$ cat config.mk
export PLATFORM = ihp-sg13g2
export DESIGN_NAME = pipeline_stall_ctrl_flat
export DESIGN_NICKNAME = d
export VERILOG_FILES = /design/src/rtl/pipeline_stall_ctrl_if.sv /design/src/rtl/pipeline_stall_ctrl.sv /design/src/flat_wrapper.sv
export SDC_FILE = /design/constraint.sdc
export NUM_CORES = 1
export LEC_CHECK = 0
export BUFFER_PORTS_ARGS = -buffer_cell sg13g2_buf_2
export CAP_MARGIN = 10
export CORE_ASPECT_RATIO = 0.5
export CORE_MARGIN = 35
export CORE_UTILIZATION = 55
export CTS_CLUSTER_SIZE = 7
export DETAILED_ROUTE_END_ITERATION = 8
export GPL_TIMING_DRIVEN = 0
export PLACE_DENSITY_LB_ADDON = 0.1
export SKIP_CTS_REPAIR_TIMING = 1
export SYNTH_ARGS = -nofsm -noshare
export SYNTH_HDL_FRONTEND = slang
export SYNTH_SLANG_ARGS = --single-unit
$ cat constraint.sdc
create_clock -name clk_i -period 2.1 [get_ports clk_i]
set_clock_uncertainty 0.15 [all_clocks]
set_input_delay 0.315 -clock clk_i [delete_from_list [all_inputs] [get_ports clk_i]]
set_output_delay 0.315 -clock clk_i [all_outputs]
set_load 0.02 [all_outputs]
$ cat src/rtl/pipeline_stall_ctrl_if.sv
// pipeline_stall_ctrl_if
// Groups the data-cache handshake and pipeline control signals that pass
// between the pipeline datapath (master) and the stall/flush controller
// (slave). Signal names keep the controller's point of view: *_i are driven
// by the pipeline side, *_o are driven by the controller.
//   mem_req_i     MEM-stage instruction is a load/store
//   dcache_ack_i  data cache finished the current access
//   hazard_i      load-use hazard from the hazard detector
//   branch_i      taken branch resolved in ID
//   clr_cnt_i     synchronous clear of the performance counters
//   dcache_req_o  access request to the data cache
//   PCWrite_o     PC update enable
//   Stall_o       hold IF/ID
//   NoOp_o        bubble into ID/EX
//   Flush_o       flush IF/ID
//   Freeze_o      hold ID/EX, EX/MEM, MEM/WB
//   err_o         sticky miss-timeout / handshake-violation flag
//   stall_cnt_o   frozen-cycle counter
//   bubble_cnt_o  load-use bubble counter
interface pipeline_stall_ctrl_if #(
  parameter int CNT_W = 32
);
  logic             mem_req_i;
  logic             dcache_ack_i;
  logic             hazard_i;
  logic             branch_i;
  logic             clr_cnt_i;
  logic             dcache_req_o;
  logic             PCWrite_o;
  logic             Stall_o;
  logic             NoOp_o;
  logic             Flush_o;
  logic             Freeze_o;
  logic             err_o;
  logic [CNT_W-1:0] stall_cnt_o;
  logic [CNT_W-1:0] bubble_cnt_o;

  // Controller side
  modport slave (
    input  mem_req_i, dcache_ack_i, hazard_i, branch_i, clr_cnt_i,
    output dcache_req_o, PCWrite_o, Stall_o, NoOp_o, Flush_o, Freeze_o,
           err_o, stall_cnt_o, bubble_cnt_o
  );

  // Pipeline / datapath side
  modport master (
    output mem_req_i, dcache_ack_i, hazard_i, branch_i, clr_cnt_i,
    input  dcache_req_o, PCWrite_o, Stall_o, NoOp_o, Flush_o, Freeze_o,
           err_o, stall_cnt_o, bubble_cnt_o
  );
endinterface

$ cat src/rtl/pipeline_stall_ctrl.sv
// pipeline_stall_ctrl
// Central stall/flush controller for the 5-stage pipeline with data cache.
// Sequences the MEM-stage data-cache handshake, freezes the whole pipeline
// while a miss is outstanding, and otherwise forwards load-use bubbles and
// branch flushes. Keeps saturating stall/bubble counters and a sticky
// miss-timeout / handshake-violation error flag.
// Ports:
//   clk_i  rising-edge clock
//   rst_i  asynchronous active-low reset
//   bus    pipeline_stall_ctrl_if.slave (handshake + pipeline controls)
module pipeline_stall_ctrl #(
  parameter int CNT_W   = 32,
  parameter int TIMEOUT = 64
) (
  input  logic                 clk_i,
  input  logic                 rst_i,
  pipeline_stall_ctrl_if.slave bus
);

  typedef enum logic [1:0] {
    RUN  = 2'd0,
    WAIT = 2'd1
  } state_t;

  // Wide enough for the largest legal TIMEOUT (1023)
  localparam int               WAIT_W    = 10;
  localparam logic [WAIT_W-1:0] TIMEOUT_C = WAIT_W'(TIMEOUT);
  localparam logic [CNT_W-1:0]  CNT_MAX   = '1;

  state_t              state_q, state_d;
  logic [WAIT_W-1:0]   wait_q, wait_d;
  logic                err_q, err_d;
  logic [CNT_W-1:0]    stall_cnt_q, stall_cnt_d;
  logic [CNT_W-1:0]    bubble_cnt_q, bubble_cnt_d;
  logic                freeze;
  logic                noop;

  // Pipeline controls are purely combinational so a miss or hazard acts in
  // the same cycle it is seen. A miss freeze outranks everything: the
  // instructions stay in place and any hazard/branch re-presents next cycle.
  // A hazard defers a branch until its operands are ready.
  always_comb begin
    freeze = bus.mem_req_i & ~bus.dcache_ack_i;
    noop   = ~freeze & bus.hazard_i;

    bus.dcache_req_o = bus.mem_req_i;
    bus.Freeze_o     = freeze;
    bus.Stall_o      = freeze | bus.hazard_i;
    bus.PCWrite_o    = ~freeze & ~bus.hazard_i;
    bus.NoOp_o       = noop;
    bus.Flush_o      = ~freeze & ~bus.hazard_i & bus.branch_i;

    bus.err_o        = err_q;
    bus.stall_cnt_o  = stall_cnt_q;
    bus.bubble_cnt_o = bubble_cnt_q;
  end

  // Next-state logic for the handshake FSM, the miss wait counter and the
  // sticky error. Dropping the request while waiting is a protocol
  // violation: flag it and fall back to RUN. A timeout only flags the error;
  // the FSM keeps waiting for the ack.
  always_comb begin
    state_d = state_q;
    wait_d  = wait_q;
    err_d   = err_q;
    case (state_q)
      RUN: begin
        if (freeze) begin
          state_d = WAIT;
          wait_d  = WAIT_W'(1);
        end
      end
      WAIT: begin
        if (!bus.mem_req_i) begin
          err_d   = 1'b1;
          state_d = RUN;
          wait_d  = '0;
        end else if (bus.dcache_ack_i) begin
          state_d = RUN;
          wait_d  = '0;
        end else if (wait_q < TIMEOUT_C) begin
          wait_d = wait_q + WAIT_W'(1);
        end
      end
      default: begin
        state_d = RUN;
        wait_d  = '0;
      end
    endcase
    if ((state_d == WAIT) && (wait_d == TIMEOUT_C)) begin
      err_d = 1'b1;
    end
  end

  // Saturating performance counters; a clear wins over an increment.
  always_comb begin
    stall_cnt_d  = stall_cnt_q;
    bubble_cnt_d = bubble_cnt_q;
    if (bus.clr_cnt_i) begin
      stall_cnt_d  = '0;
      bubble_cnt_d = '0;
    end else begin
      if (freeze && (stall_cnt_q != CNT_MAX)) begin
        stall_cnt_d = stall_cnt_q + CNT_W'(1);
      end
      if (noop && (bubble_cnt_q != CNT_MAX)) begin
        bubble_cnt_d = bubble_cnt_q + CNT_W'(1);
      end
    end
  end

  // All registered state, cleared asynchronously by reset.
  always_ff @(posedge clk_i or negedge rst_i) begin
    if (!rst_i) begin
      state_q      <= RUN;
      wait_q       <= '0;
      err_q        <= 1'b0;
      stall_cnt_q  <= '0;
      bubble_cnt_q <= '0;
    end else begin
      state_q      <= state_d;
      wait_q       <= wait_d;
      err_q        <= err_d;
      stall_cnt_q  <= stall_cnt_d;
      bubble_cnt_q <= bubble_cnt_d;
    end
  end

endmodule

$ cat src/flat_wrapper.sv
// flat-port wrapper written by rule: the top's interface ports become plain ports
module pipeline_stall_ctrl_flat 
#(
  parameter int CNT_W   = 32,
  parameter int TIMEOUT = 64
)
  (clk_i, rst_i, bus_mem_req_i, bus_dcache_ack_i, bus_hazard_i, bus_branch_i, bus_clr_cnt_i, bus_dcache_req_o, bus_PCWrite_o, bus_Stall_o, bus_NoOp_o, bus_Flush_o, bus_Freeze_o, bus_err_o, bus_stall_cnt_o, bus_bubble_cnt_o);
  pipeline_stall_ctrl_if #(.CNT_W(CNT_W)) bus_i ();
  input  logic clk_i;
  input  logic rst_i;
  input wire logic [$bits(bus_i.mem_req_i)-1:0] bus_mem_req_i;
  input wire logic [$bits(bus_i.dcache_ack_i)-1:0] bus_dcache_ack_i;
  input wire logic [$bits(bus_i.hazard_i)-1:0] bus_hazard_i;
  input wire logic [$bits(bus_i.branch_i)-1:0] bus_branch_i;
  input wire logic [$bits(bus_i.clr_cnt_i)-1:0] bus_clr_cnt_i;
  output wire logic [$bits(bus_i.dcache_req_o)-1:0] bus_dcache_req_o;
  output wire logic [$bits(bus_i.PCWrite_o)-1:0] bus_PCWrite_o;
  output wire logic [$bits(bus_i.Stall_o)-1:0] bus_Stall_o;
  output wire logic [$bits(bus_i.NoOp_o)-1:0] bus_NoOp_o;
  output wire logic [$bits(bus_i.Flush_o)-1:0] bus_Flush_o;
  output wire logic [$bits(bus_i.Freeze_o)-1:0] bus_Freeze_o;
  output wire logic [$bits(bus_i.err_o)-1:0] bus_err_o;
  output wire logic [$bits(bus_i.stall_cnt_o)-1:0] bus_stall_cnt_o;
  output wire logic [$bits(bus_i.bubble_cnt_o)-1:0] bus_bubble_cnt_o;
  assign bus_i.mem_req_i = bus_mem_req_i;
  assign bus_i.dcache_ack_i = bus_dcache_ack_i;
  assign bus_i.hazard_i = bus_hazard_i;
  assign bus_i.branch_i = bus_branch_i;
  assign bus_i.clr_cnt_i = bus_clr_cnt_i;
  assign bus_dcache_req_o = bus_i.dcache_req_o;
  assign bus_PCWrite_o = bus_i.PCWrite_o;
  assign bus_Stall_o = bus_i.Stall_o;
  assign bus_NoOp_o = bus_i.NoOp_o;
  assign bus_Flush_o = bus_i.Flush_o;
  assign bus_Freeze_o = bus_i.Freeze_o;
  assign bus_err_o = bus_i.err_o;
  assign bus_stall_cnt_o = bus_i.stall_cnt_o;
  assign bus_bubble_cnt_o = bus_i.bubble_cnt_o;
  pipeline_stall_ctrl #(.CNT_W(CNT_W), .TIMEOUT(TIMEOUT)) u_core (.clk_i(clk_i), .rst_i(rst_i), .bus(bus_i));
endmodule
$ cat ihp-sg13g2_excerpts/config.mk
# From ihp-sg13g2/config.mk (excerpt)
# A value set with ?= is a default, which the design's own settings replace.
export DONT_USE_CELLS += \
sg13g2_lgcp_1 \
sg13g2_sighold \
sg13g2_slgcp_1 \
sg13g2_dfrbp_2
export IO_PLACER_V ?= Metal2
export IO_PLACER_H ?= Metal3
export MIN_ROUTING_LAYER    ?= Metal2
export MAX_ROUTING_LAYER    ?= Metal5
$ cat ihp-sg13g2_excerpts/tech.lef
# From ihp-sg13g2/lef/sg13g2_tech.lef (excerpt)
LAYER Metal1
  TYPE ROUTING ;
  DIRECTION HORIZONTAL ;
  PITCH 0.42 ;
  WIDTH 0.16 ;
END Metal1
LAYER Metal2
  TYPE ROUTING ;
  DIRECTION VERTICAL ;
  PITCH 0.48 ;
  WIDTH 0.20 ;
END Metal2
LAYER Metal3
  TYPE ROUTING ;
  DIRECTION HORIZONTAL ;
  PITCH 0.42 ;
  WIDTH 0.20 ;
END Metal3
LAYER Metal4
  TYPE ROUTING ;
  DIRECTION VERTICAL ;
  PITCH 0.48 ;
  WIDTH 0.20 ;
END Metal4
LAYER Metal5
  TYPE ROUTING ;
  DIRECTION HORIZONTAL ;
  PITCH 0.42 ;
  WIDTH 0.20 ;
END Metal5
# From ihp-sg13g2/lef/sg13g2_stdcell.lef (excerpt)
SITE CoreSite
  CLASS CORE ;
  SIZE 0.48 BY 3.78 ;
END CoreSite
$ cat ihp-sg13g2_excerpts/setRC.tcl
# From ihp-sg13g2/setRC.tcl (excerpt)
# kohm/um and pF/um, for estimates until the routed wires are extracted.
set_layer_rc -layer Metal2 -resistance 2.53519E-03 -capacitance 1.69121E-04
set_layer_rc -layer Metal3 -resistance 1.54329E-03 -capacitance 1.82832E-04
set_layer_rc -layer Metal4 -resistance 6.31424E-04 -capacitance 1.66454E-04
set_layer_rc -layer Metal5 -resistance 6.84051E-04 -capacitance 8.57431E-05
set_wire_rc -signal -resistance 2.07259E-03 -capacitance 1.73072E-04
set_wire_rc -clock -resistance 2.48603E-03 -capacitance 1.44812E-04
$ cat ihp-sg13g2_excerpts/cells.lib
/* Excerpt of the cell library that the flow read, with its values unchanged. It holds, for a
   selection of cell families, the type with the most instances after synthesis of run 1. Some cells
   of the worst setup path after layout of run 1 are included. Delay tables are given for some arcs
   of that path. Further tables are examples, with their first few index points only. Everything
   else is left out. */
/* ihp-sg13g2/lib/sg13g2_stdcell_typ_1p20V_25C.lib */
library (sg13g2_stdcell_typ_1p20V_25C) {
  delay_model : table_lookup;
  capacitive_load_unit (1,pf);
  leakage_power_unit : "1pW";
  time_unit : "1ns";
  voltage_unit : "1V";
  input_threshold_pct_fall : 50;
  input_threshold_pct_rise : 50;
  nom_temperature : 25;
  nom_voltage : 1.2;
  output_threshold_pct_fall : 50;
  output_threshold_pct_rise : 50;
  slew_lower_threshold_pct_fall : 20;
  slew_lower_threshold_pct_rise : 20;
  slew_upper_threshold_pct_fall : 80;
  slew_upper_threshold_pct_rise : 80;
  operating_conditions (sg13g2_stdcell_typ_1p20V_25C) {
    process : 1;
    temperature : 25;
    voltage : 1.2;
  }
  lu_table_template (TIMING_DELAY_7x7ds1) {
    variable_1 : input_net_transition;
    variable_2 : total_output_net_capacitance;
  }
  power_lut_template (passive_POWER_7x1ds1) {
    variable_1 : input_transition_time;
  }
  cell (sg13g2_buf_8) {
    area : 23.5872;
    pin (X) {
      direction : "output";
      function : "A";
      max_capacitance : 2.4;
      timing () {
        related_pin : "A";
        timing_sense : positive_unate;
        timing_type : combinational;
        cell_rise (TIMING_DELAY_7x7ds1) {
          index_1 ("0.0186, 0.0966, 0.174, 0.3294, 0.6408, 1.263, 2.5074");
          index_2 ("0.001, 0.1872, 0.312, 0.5184, 0.864, 1.44, 2.4");
          values ( \
            "0.0558704, 0.128711, 0.172578, 0.244419, 0.365035, 0.565099, 0.898737", \
            "0.0936785, 0.167695, 0.211413, 0.283443, 0.403843, 0.604508, 0.938082", \
            "0.118276, 0.194256, 0.23788, 0.309986, 0.430223, 0.630608, 0.964049", \
            "0.153844, 0.234287, 0.277558, 0.348997, 0.468887, 0.668695, 1.00243", \
            "0.202884, 0.292883, 0.335451, 0.406911, 0.526009, 0.725633, 1.05896", \
            "0.269509, 0.377137, 0.419155, 0.489546, 0.608051, 0.806617, 1.13888", \
            "0.359444, 0.487487, 0.536873, 0.606497, 0.725066, 0.923544, 1.25452" \
          );
        }
      }
    }
    pin (A) {
      direction : "input";
      capacitance : 0.00856578;
    }
  }
  cell (sg13g2_dfrbpq_1) {
    area : 48.9888;
    cell_leakage_power : 510.516;
    pin (Q) {
      direction : "output";
      function : "IQ";
      max_capacitance : 0.3;
    }
    pin (CLK) {
      direction : "input";
      capacitance : 0.00276968;
      internal_power () {
        rise_power (passive_POWER_7x1ds1) {
          index_1 ("0.0186, 0.0966");
          values ( \
            "0.0110468, 0.0106605" \
          );
        }
      }
    }
    pin (D) {
      direction : "input";
      capacitance : 0.00141962;
    }
    pin (RESET_B) {
      direction : "input";
      capacitance : 0.00508666;
    }
    ff (IQ,IQN) {
      clear : "RESET_B'";
      clocked_on : "CLK";
      next_state : "D";
    }
  }
  cell (sg13g2_nand3_1) {
    area : 9.072;
    pin (Y) {
      direction : "output";
      function : "!(A*B*C)";
      max_capacitance : 0.3;
      timing () {
        related_pin : "C";
        timing_sense : negative_unate;
        timing_type : combinational;
        cell_fall (TIMING_DELAY_7x7ds1) {
          index_1 ("0.0186, 0.0966, 0.174, 0.3294, 0.6408, 1.263, 2.5074");
          index_2 ("0.001, 0.0234, 0.039, 0.0648, 0.108, 0.18, 0.3");
          values ( \
            "0.0571511, 0.192513, 0.285443, 0.439264, 0.696317, 1.12471, 1.839", \
            "0.0828929, 0.223763, 0.317191, 0.471129, 0.728545, 1.15743, 1.87152", \
            "0.099889, 0.250183, 0.344842, 0.499122, 0.756678, 1.18554, 1.8998", \
            "0.123249, 0.295429, 0.395541, 0.55316, 0.811579, 1.24064, 1.95658", \
            "0.153729, 0.37037, 0.482429, 0.65214, 0.919915, 1.35218, 2.06685", \
            "0.191117, 0.4857, 0.621321, 0.817591, 1.11162, 1.56554, 2.29138", \
            "0.248953, 0.650458, 0.832689, 1.07665, 1.42319, 1.93123, 2.70611" \
          );
        }
      }
    }
    pin (A) {
      direction : "input";
      capacitance : 0.00287977;
    }
    pin (B) {
      direction : "input";
      capacitance : 0.00300949;
    }
    pin (C) {
      direction : "input";
      capacitance : 0.00297917;
    }
  }
  cell (sg13g2_nor2_1) {
    area : 7.2576;
    cell_leakage_power : 82.9235;
    pin (Y) {
      direction : "output";
      function : "!(A+B)";
      max_capacitance : 0.3;
    }
    pin (A) {
      direction : "input";
      capacitance : 0.00304068;
    }
    pin (B) {
      direction : "input";
      capacitance : 0.00291906;
    }
  }
  cell (sg13g2_o21ai_1) {
    area : 9.072;
    cell_leakage_power : 126.64;
    pin (Y) {
      direction : "output";
      function : "!((A1+A2)*B1)";
      max_capacitance : 0.3;
    }
    pin (A1) {
      direction : "input";
      capacitance : 0.00337155;
    }
    pin (A2) {
      direction : "input";
      capacitance : 0.0033406;
    }
    pin (B1) {
      direction : "input";
      capacitance : 0.00320963;
    }
  }
}
### Use of the excerpt's cells after synthesis of run 1

Cells by type
* dfrbpq_1: number 76, area 3723.1 µm²
* nor2_1: number 45, area 326.6 µm²
* o21ai_1: number 34, area 308.4 µm²
* nand3_1: number 29, area 263.1 µm²
* buf_8: number 2, area 47.2 µm²
* other types (29): number 286, area 2973.8 µm²
* all cells: number 472, area 7642.3 µm²

### Slew, load and delay along the final worst setup path of run 1

Loads are pin plus wire capacitance. Wire resistance can move a delay away from a plain table lookup.

* kind: input-to-reg
* input arrival: 0.3150 ns

Arc by arc
* buf_2: arc A->X, edges rise->rise, wire delay to the input 0.0001 ns, input slew 0.0001 ns, fanout 1, load capacitance 0.0030 pF, cell delay 0.0503 ns, output arrival 0.3653 ns
* nand2b_1: arc A_N->Y, edges rise->rise, wire delay to the input 0.0000 ns, input slew 0.0178 ns, fanout 1, load capacitance 0.0098 pF, cell delay 0.0775 ns, output arrival 0.4428 ns
* buf_8: arc A->X, edges rise->rise, wire delay to the input 0.0001 ns, input slew 0.0536 ns, fanout 2, load capacitance 0.0090 pF, cell delay 0.0760 ns, output arrival 0.5188 ns
* buf_1: arc A->X, edges rise->rise, wire delay to the input 0.0000 ns, input slew 0.0198 ns, fanout 8, load capacitance 0.0433 pF, cell delay 0.1711 ns, output arrival 0.6900 ns
* inv_2: arc A->Y, edges rise->fall, wire delay to the input 0.0007 ns, input slew 0.1815 ns, fanout 8, load capacitance 0.0506 pF, cell delay 0.1590 ns, output arrival 0.8496 ns
* nor4_2: arc C->Y, edges fall->rise, wire delay to the input 0.0002 ns, input slew 0.1128 ns, fanout 5, load capacitance 0.0306 pF, cell delay 0.2987 ns, output arrival 1.1485 ns
* buf_2: arc A->X, edges rise->rise, wire delay to the input 0.0007 ns, input slew 0.3198 ns, fanout 3, load capacitance 0.0113 pF, cell delay 0.1678 ns, output arrival 1.3171 ns
* buf_1: arc A->X, edges rise->rise, wire delay to the input 0.0001 ns, input slew 0.0458 ns, fanout 8, load capacitance 0.0372 pF, cell delay 0.1654 ns, output arrival 1.4826 ns
* nand3_1: arc C->Y, edges rise->fall, wire delay to the input 0.0006 ns, input slew 0.1571 ns, fanout 1, load capacitance 0.0034 pF, cell delay 0.1118 ns, output arrival 1.5950 ns
* nor2_1: arc A->Y, edges fall->rise, wire delay to the input 0.0000 ns, input slew 0.0637 ns, fanout 2, load capacitance 0.0121 pF, cell delay 0.1228 ns, output arrival 1.7178 ns
* mux2_1: arc S->X, edges rise->fall, wire delay to the input 0.0001 ns, input slew 0.1186 ns, fanout 1, load capacitance 0.0022 pF, cell delay 0.1814 ns, output arrival 1.8993 ns

* arrival: 1.8994 ns
* required time: 2.1287 ns
* setup slack: 0.2293 ns

==> results of run 1 <==
==> per-stage QoR <==
step | hold WS (ns) | TNS [ns]
2_1_floorplan | 0.113 | 0
3_3_place_gp | 0.123 | 0
3_5_place_dp | 0.128 | -0.134
4_1_cts | 0.108 | 0
5_1_grt | 0.137 | 0
6_report | 0.126 | 0
==> routing by layer <==
metal | up-vias | GRT usage, %
Metal1 | 1965 | -
Metal4 | 0 | 0
Metal2 | 1698 | 14.7
Metal3 | 33 | 10.2
Metal5 | - | 0
==> synth_stat cells (all sizes together) (15+ instances only) <==
library cell | number | area share (%)
nor2b | 20 | 2.4
nand2 | 29 | 2.8
o21ai | 34 | 4.0
nand4 | 15 | 2.1
or3 | 22 | 3.7
inv | 26 | 1.9
nor3 | 33 | 4.0
nor2 | 46 | 4.4
dfrbpq | 76 | 49
buf | 29 | 3.5
mux2 | 19 | 4.5
nand3 | 29 | 3.4
a21oi | 33 | 3.9
==> kinds of logic (layout without fill, tap and decap cells) <==
logic type | Yosys count | in the layout | share of synthesized area [%]
buffers and inverters | 55 | 179 | 5.37
and+or+nand+nor | 241 | 241 | 30.8
muxes | 19 | 19 | 4.51
AOI/OAI and AO/OA | 70 | 70 | 8.52
DFF | 76 | 76 | 48.7
xor gates and xnor gates | 11 | 11 | 2.09
==> final cells by class <==
type	count	share of cell area, %
Buffer	29	2.87
Clock buffer	17	8.06
Clock inverter	4	0.234
Inverter	26	1.54
Multi-Input combinational cell	341	37.7
Sequential cell	76	40.0
Timing Repair Buffer	103	9.52
==> worst min path at each step <==
stage / start / endpoint / slack (ns)
global placement: u_core.wait_q[7] / u_core.wait_q[7] / 0.12
finish: bus_mem_req_i / u_core.bus.err_o / 0.13
CTS: bus_mem_req_i / u_core.bus.err_o / 0.11
global route: bus_mem_req_i / u_core.bus.err_o / 0.14
detailed placement: u_core.wait_q[7] / u_core.wait_q[7] / 0.13
floorplan: u_core.wait_q[7] / u_core.wait_q[7] / 0.11
==> where the power goes <==
part,internal (W),switching [W]
sequential,0.00197,0.00000781
combinational,0.0000321,0.0000728
clock,0.00114,0.000481
==> sequential cells by signal (all words and copies together) (netlist names) <==
| name | cells |
|---|---|
| u_core.bus.bubble_cnt_o | 32 |
| u_core.state_q | 1 |
| u_core.bus.stall_cnt_o | 32 |
| u_core.bus.err_o | 1 |
| u_core.wait_q | 10 |
==> critical path: cells and delay by family <==
family,cells,cell delay [ns]
buf+inv,6,0.80
simple gates,4,0.61
mux,1,0.18
==> impl_metrics.env, run 1 <==
export IMPL_numPlacedInstances=575
export IMPL_htreeDepth=4
export IMPL_synth_area_um2=7640
export IMPL_startpoint="bus_dcache_ack_i"
export IMPL_avgSynthCellArea_um2=16.2
export IMPL_grt_overflow_total=0
export IMPL_grt_max_degree=17
export IMPL_worstRegToRegCells=8
export IMPL_finalInstanceArea_um2=9300
export IMPL_final_common_cell="buf_2"
export IMPL_clk_latency_ns=0.29
export IMPL_period_minus_slack_ns=1.87
export IMPL_cts_root_buf="buf_8"
export IMPL_irDropWorstVdd_mv=7.46
export IMPL_drt_pass1_iter_count=4
export IMPL_antenna_found_initial=0
export IMPL_drc=0
export IMPL_slew_limit_headroom_pct=87.2
export IMPL_final_hold_violation_count=0
export IMPL_p_per_area_nw_per_um2=398
export IMPL_leakage_nw=306
export IMPL_die_y_um=153
export IMPL_stdcell_count=596
export IMPL_finalNetCount=601
export IMPL_synth_nets=479
export IMPL_fin_crit_sh_pct=89.1
export IMPL_violations="max-fanout violations"
export IMPL_regToRegStartpoint="u_core.bus.stall_cnt_o[12]"
export IMPL_drtIter0Drc=227
export IMPL_postPlaceCellArea_um2=8530
export IMPL_first_global_vias=3698
export IMPL_preCtsSetupSlack_ns=-0.0673
export IMPL_core_um2=13200
export IMPL_wl_per_cell_um=28.1
export IMPL_cp_end_kind="register"
export IMPL_n_antenna_cell=0
export IMPL_start_util_pct=57.8
export IMPL_cts_buffers=17
export IMPL_max_freq_ghz=0.535
export IMPL_via_count=3696
export IMPL_synth_cell_types=34
export IMPL_syn_inst=472
export IMPL_worstMarginPinSlew_ns=0.320
export IMPL_holdPathStages=4
export IMPL_dieArea_um2=36300
export IMPL_setup_viol=0
export IMPL_ys_seq_elements=76
export IMPL_wl_um=16800
export IMPL_drv_fanout=1
export IMPL_viasPerCell=6.20
export IMPL_highest_signal_layer="Metal4"
export IMPL_regToRegSetupSlack_ns=0.26
export IMPL_final_seq_area_um2=3720
export IMPL_wl_metal4_um=173
export IMPL_nWellTaps=0
export IMPL_multi_input_area_um2=3510
export IMPL_dieWidth_um=237
export IMPL_area_growth_pct=21.7
export IMPL_hpwl_um=13100
export IMPL_cts_tree="built"
export IMPL_n_fill_cell=613
export IMPL_ios=78
export IMPL_track_usage_pct=6.12
export IMPL_worstPathRequired_ns=2.13
export IMPL_ys_flop_type="dfrbpq_1"
export IMPL_finalWorstSetupSlack_ns=0.229
export IMPL_rsz0062_at_grt="false"
export IMPL_total_power_w=0.00370
export IMPL_cp_slowest_stage_delay_ns=0.30
export IMPL_synth_warnings=1
export IMPL_status="complete, but fails checks"
export IMPL_synth_yosys_seq_area_share_pct=48.7
export IMPL_final_cell_mix="81 x buf_2, 76 x dfrbpq_1, 47 x buf_1, 45 x nor2_1, 34 x o21ai_1"
export IMPL_wl_metal3_um=7370
export IMPL_grt_pass1_wl_um=25500
export IMPL_post_route_util_pct=70.3
export IMPL_port_buffer_count=76
export IMPL_drive_above_1_share_pct=19.0
export IMPL_rr_endpoint="u_core.bus.stall_cnt_o[23]"
export IMPL_crit_chain="buf_2 > nand2b_1 > buf_8 > buf_1 > inv_2 > nor4_2 > buf_2 > buf_1 > nand3_1 > nor2_1 > mux2_1"
export IMPL_cts_sinks=76
export IMPL_crit_end="u_core.bus.bubble_cnt_o[9]"
export IMPL_critPathSlowestCell="nor4_2"
export IMPL_clkTransAtPathRegs_ns=0.03
export IMPL_ant_nets=0
export IMPL_crit_path_max_fanout=8
export IMPL_gp_congestion=0.510
export IMPL_crit_path_start_kind="input pin"
export IMPL_final_max_slew_viol_count=0
export IMPL_hold_path_class="in -> reg"
export IMPL_wl_metal2_um=9230
export IMPL_row_count=21
export IMPL_cap_viol_max_count=0
export IMPL_crit_type="in -> reg"
export IMPL_cp_arrival_ns=1.90
export IMPL_cts_buffer_depth=2
Note: power is estimated with default switching activity, not from simulation.
==> inputs of run 2 (changes only) <==
MAX_ROUTING_LAYER = Metal4   (was default)
==> impl_metrics.env, run 2 (synthesis gave the netlist of run 1 again) <==
export IMPL_status="complete, but fails checks"
export IMPL_violations="max-fanout violations"
export IMPL_wl_um=16700
export IMPL_clk_latency_ns=0.30
export IMPL_setup_viol=0
export IMPL_first_global_vias=3721
export IMPL_tns_ns=0
export IMPL_drive_above_1_share_pct=19.0
export IMPL_cts_tree="built"
export IMPL_crit_path_start_kind="input pin"
export IMPL_nWellTaps=0
export IMPL_regToRegSetupSlack_ns=0.28
export IMPL_fin_crit_sh_pct=89.9
export IMPL_cts_root_buf="buf_8"
export IMPL_hpwl_um=13100
export IMPL_cts_sinks=76
export IMPL_cap_viol_max_count=0
export IMPL_final_max_slew_viol_count=0
export IMPL_drv_fanout=1
export IMPL_drc=0
export IMPL_grt_overflow_total=0
export IMPL_ant_nets=0
export IMPL_cp_arrival_ns=1.92
export IMPL_worstMarginPinSlew_ns=0.326
export IMPL_grt_max_degree=17
export IMPL_clkTransAtPathRegs_ns=0.03
export IMPL_track_usage_pct=8.42
export IMPL_n_antenna_cell=0
export IMPL_stdcell_count=596
export IMPL_holdPathStages=4
export IMPL_grt_pass1_wl_um=25500
export IMPL_port_buffer_count=76
export IMPL_hold_path_class="in -> reg"
export IMPL_die_y_um=153
export IMPL_gp_congestion=0.631
export IMPL_via_count=3729
export IMPL_hp_start="bus_mem_req_i"
export IMPL_htreeDepth=4
export IMPL_wl_per_cell_um=28.0
export IMPL_drt_pass1_iter_count=4
export IMPL_start_util_pct=57.8
export IMPL_regToRegStartpoint="u_core.bus.stall_cnt_o[12]"
export IMPL_period_minus_slack_ns=1.89
export IMPL_final_seq_area_um2=3720
export IMPL_slew_limit_headroom_pct=87.0
export IMPL_worstRegToRegCells=8
export IMPL_row_count=21
export IMPL_final_common_cell="buf_2"
export IMPL_dieWidth_um=237
export IMPL_multi_input_area_um2=3510
export IMPL_crit_path_max_fanout=8
export IMPL_final_hold_violation_count=0
export IMPL_cp_end_kind="register"
export IMPL_drtIter0Drc=257
export IMPL_n_fill_cell=613
export IMPL_finalNetCount=601
export IMPL_rsz0062_at_grt="false"
export IMPL_dieArea_um2=36300
export IMPL_core_um2=13200
export IMPL_startpoint="bus_dcache_ack_i"
export IMPL_numPlacedInstances=575
export IMPL_p_per_area_nw_per_um2=398
export IMPL_area_growth_pct=21.7
export IMPL_viasPerCell=6.26
export IMPL_final_cell_mix="81 x buf_2, 76 x dfrbpq_1, 47 x buf_1, 45 x nor2_1, 34 x o21ai_1"
export IMPL_ios=78
export IMPL_worstPathRequired_ns=2.13
export IMPL_cts_buffer_depth=2
export IMPL_crit_type="in -> reg"
export IMPL_max_freq_ghz=0.530
export IMPL_antenna_found_initial=0
export IMPL_post_route_util_pct=70.3
export IMPL_leakage_nw=306
export IMPL_irDropWorstVdd_mv=7.48
export IMPL_cts_buffers=17
-- run 2: cell type report --
class	instances	area share, %
plain buffers	29	2.87
clock buffers	17	8.06
clock inverters	4	0.234
inverters	26	1.54
multi-input cells	341	37.7
flip-flops and latches	76	40.0
repair buffers	103	9.52
-- run 2: metal layers --
layer | part of all wire [%] | vias to the layer above | wire, µm | track usage, %
Metal1 | - | 1967 | - | -
Metal2 | 54 | 1703 | 9030 | 14.7
Metal3 | 44 | 59 | 7420 | 10.1
Metal4 | 1.5 | 0 | 258 | 0
Metal5 | 0 | - | 0 | -
-- run 2: path summary, 6_finish.rpt --
path | to
max | u_core.bus.bubble_cnt_o[9]
min | u_core.bus.err_o
max reg2reg | u_core.bus.stall_cnt_o[23]
min reg2reg | u_core.wait_q[8]
max in group asynchronous | u_core.bus.bubble_cnt_o[9]
min in group asynchronous | u_core.bus.stall_cnt_o[19]
-- run 2: power by group --
part           switching [W]  internal, W  total, W
clock network       0.000479      0.00114   0.00162
registers         0.00000776      0.00197   0.00197
logic              0.0000727    0.0000321  0.000105
total               0.000559      0.00314   0.00370
-- run 2: critical path: stages --
cell	delay [ns]
buf_2	0.05
nand2b_1	0.08
buf_8	0.08
buf_1	0.17
inv_2	0.16
nor4_2	0.30
buf_2	0.17
buf_1	0.16
nand3_1	0.11
nor2_1	0.13
mux2_1	0.18
-- run 2: metrics by stage --
| step | setup WS (ns) | hold slack (ns) | instance area [µm²] | power [W] |
|---|---|---|---|---|
| after floorplan | 0.529 | 0.113 | 7640 | 0.00204 |
| after global placement | 0.280 | 0.123 | 8330 | 0.00209 |
| after detailed placement | -0.0673 | 0.128 | 8530 | 0.00210 |
| after CTS | 0.240 | 0.108 | 9300 | 0.00372 |
| after global routing | 0.110 | 0.136 | 9300 | 0.00379 |
| final | 0.213 | 0.130 | 9300 | 0.00370 |
==> inputs of run 3 (changes only) <==
PLACE_DENSITY_LB_ADDON = 0.25   (was 0.1)
==> impl_metrics.env, run 3 (synthesis gave the netlist of run 1 again) <==
export IMPL_ios=78
export IMPL_clkTransAtPathRegs_ns=0.03
export IMPL_final_cell_mix="81 x buf_2, 76 x dfrbpq_1, 48 x buf_1, 45 x nor2_1, 34 x o21ai_1"
export IMPL_rsz0062_at_grt="false"
export IMPL_crit_path_start_kind="input pin"
export IMPL_drc=0
export IMPL_antenna_found_initial=0
export IMPL_cp_arrival_ns=1.92
export IMPL_area_growth_pct=21.8
export IMPL_n_antenna_cell=0
export IMPL_cts_root_buf="buf_8"
export IMPL_via_count=3775
export IMPL_dieWidth_um=237
export IMPL_crit_type="in -> reg"
export IMPL_nWellTaps=0
export IMPL_worstPathRequired_ns=2.11
export IMPL_finalNetCount=602
export IMPL_cts_buffer_depth=2
export IMPL_port_buffer_count=76
export IMPL_setup_viol=0
export IMPL_status="complete, but fails checks"
export IMPL_hpwl_um=13400
export IMPL_whs_ns=0.103
export IMPL_multi_input_area_um2=3510
export IMPL_period_minus_slack_ns=1.91
export IMPL_ant_nets=0
export IMPL_p_per_area_nw_per_um2=398
export IMPL_viasPerCell=6.32
export IMPL_dieArea_um2=36300
export IMPL_first_global_vias=3765
export IMPL_track_usage_pct=8.57
export IMPL_row_count=21
export IMPL_cts_buffers=17
export IMPL_drtIter0Drc=283
export IMPL_final_max_slew_viol_count=0
export IMPL_final_seq_area_um2=3720
export IMPL_drt_pass1_iter_count=4
export IMPL_wl_per_cell_um=28.7
export IMPL_start_util_pct=57.8
export IMPL_final_hold_violation_count=0
export IMPL_slew_limit_headroom_pct=85.6
export IMPL_core_um2=13200
export IMPL_hold_path_class="in -> reg"
export IMPL_fin_crit_sh_pct=91.0
export IMPL_cp_end_kind="register"
export IMPL_leakage_nw=306
export IMPL_wl_um=17100
export IMPL_cts_tree="built"
export IMPL_htreeDepth=4
export IMPL_n_fill_cell=600
export IMPL_final_common_cell="buf_2"
export IMPL_violations="max-fanout violations"
export IMPL_die_y_um=153
export IMPL_cts_sinks=76
export IMPL_crit_path_max_fanout=8
export IMPL_irDropWorstVdd_mv=8.63
export IMPL_grt_overflow_total=0
export IMPL_numPlacedInstances=576
export IMPL_max_freq_ghz=0.523
export IMPL_cap_viol_max_count=0
export IMPL_grt_max_degree=17
export IMPL_drv_fanout=1
export IMPL_clk_latency_ns=0.30
export IMPL_gp_congestion=0.612
export IMPL_drive_above_1_share_pct=18.9
export IMPL_stdcell_count=597
export IMPL_worstMarginPinSlew_ns=0.362
export IMPL_grt_pass1_wl_um=25900
## run 3: per-layer routing
layer / vias up / GRT usage [%] / wire length, µm
Metal3: 81 / 9.70 / 7230
Metal2: 1718 / 15.6 / 9520
Metal4: 0 / 0.118 / 392
Metal1: 1976 / - / -
Metal5: - / - / 0
## run 3: report_power, final
part	switching (W)	total (W)	internal, W
sequential	0.00000729	0.00197	0.00197
combinational	0.0000753	0.000108	0.0000324
clock	0.000476	0.00162	0.00114
total	0.000559	0.00370	0.00314
## run 3: final timing paths
| check | startpoint | cells after the start | slack [ns] | end |
|---|---|---|---|---|
| min | bus_mem_req_i | 4 | 0.10 | u_core.bus.err_o |
| max reg2reg | u_core.bus.stall_cnt_o[12] | 8 | 0.20 | u_core.bus.stall_cnt_o[24] |
| max in group asynchronous | rst_i | 5 | 0.94 | u_core.bus.bubble_cnt_o[30] |
| max | bus_dcache_ack_i | 11 | 0.19 | u_core.bus.stall_cnt_o[24] |
| min in group asynchronous | rst_i | 3 | 0.32 | u_core.bus.stall_cnt_o[21] |
| min reg2reg | u_core.wait_q[9] | 1 | 0.13 | u_core.wait_q[9] |
## run 3: stage by stage
| stage | setup slack [ns] | total power, W | utilization (%) | TNS (ns) | instance area [µm²] |
|---|---|---|---|---|---|
| after detailed placement | -0.0792 | 0.00210 | 64.6 | -0.285 | 8530 |
| final | 0.189 | 0.00370 | 70.4 | 0 | 9310 |
| after floorplan | 0.529 | 0.00204 | - | 0 | 7640 |
| after global placement | 0.274 | 0.00209 | 63.0 | 0 | 8330 |
| after global routing | 0.105 | 0.00379 | 70.4 | 0 | 9310 |
| after CTS | 0.226 | 0.00372 | 70.4 | 0 | 9310 |
## run 3: critical path, stage by stage
cell	delay, ns
buf_2	0.06
nand2b_1	0.10
buf_8	0.09
buf_1	0.16
inv_2	0.16
nand4_1	0.30
or4_1	0.27
buf_4	0.09
buf_1	0.14
or3_1	0.16
a21oi_1	0.08
## run 3: cell type report
class                      instances  area share, %
buffer                            29           2.87
clock buffer                      17           8.05
clock inverter                     4          0.234
inverter                          26           1.54
multi-input combinational        341           37.7
sequential                        76           40.0
timing repair buffer             104           9.59
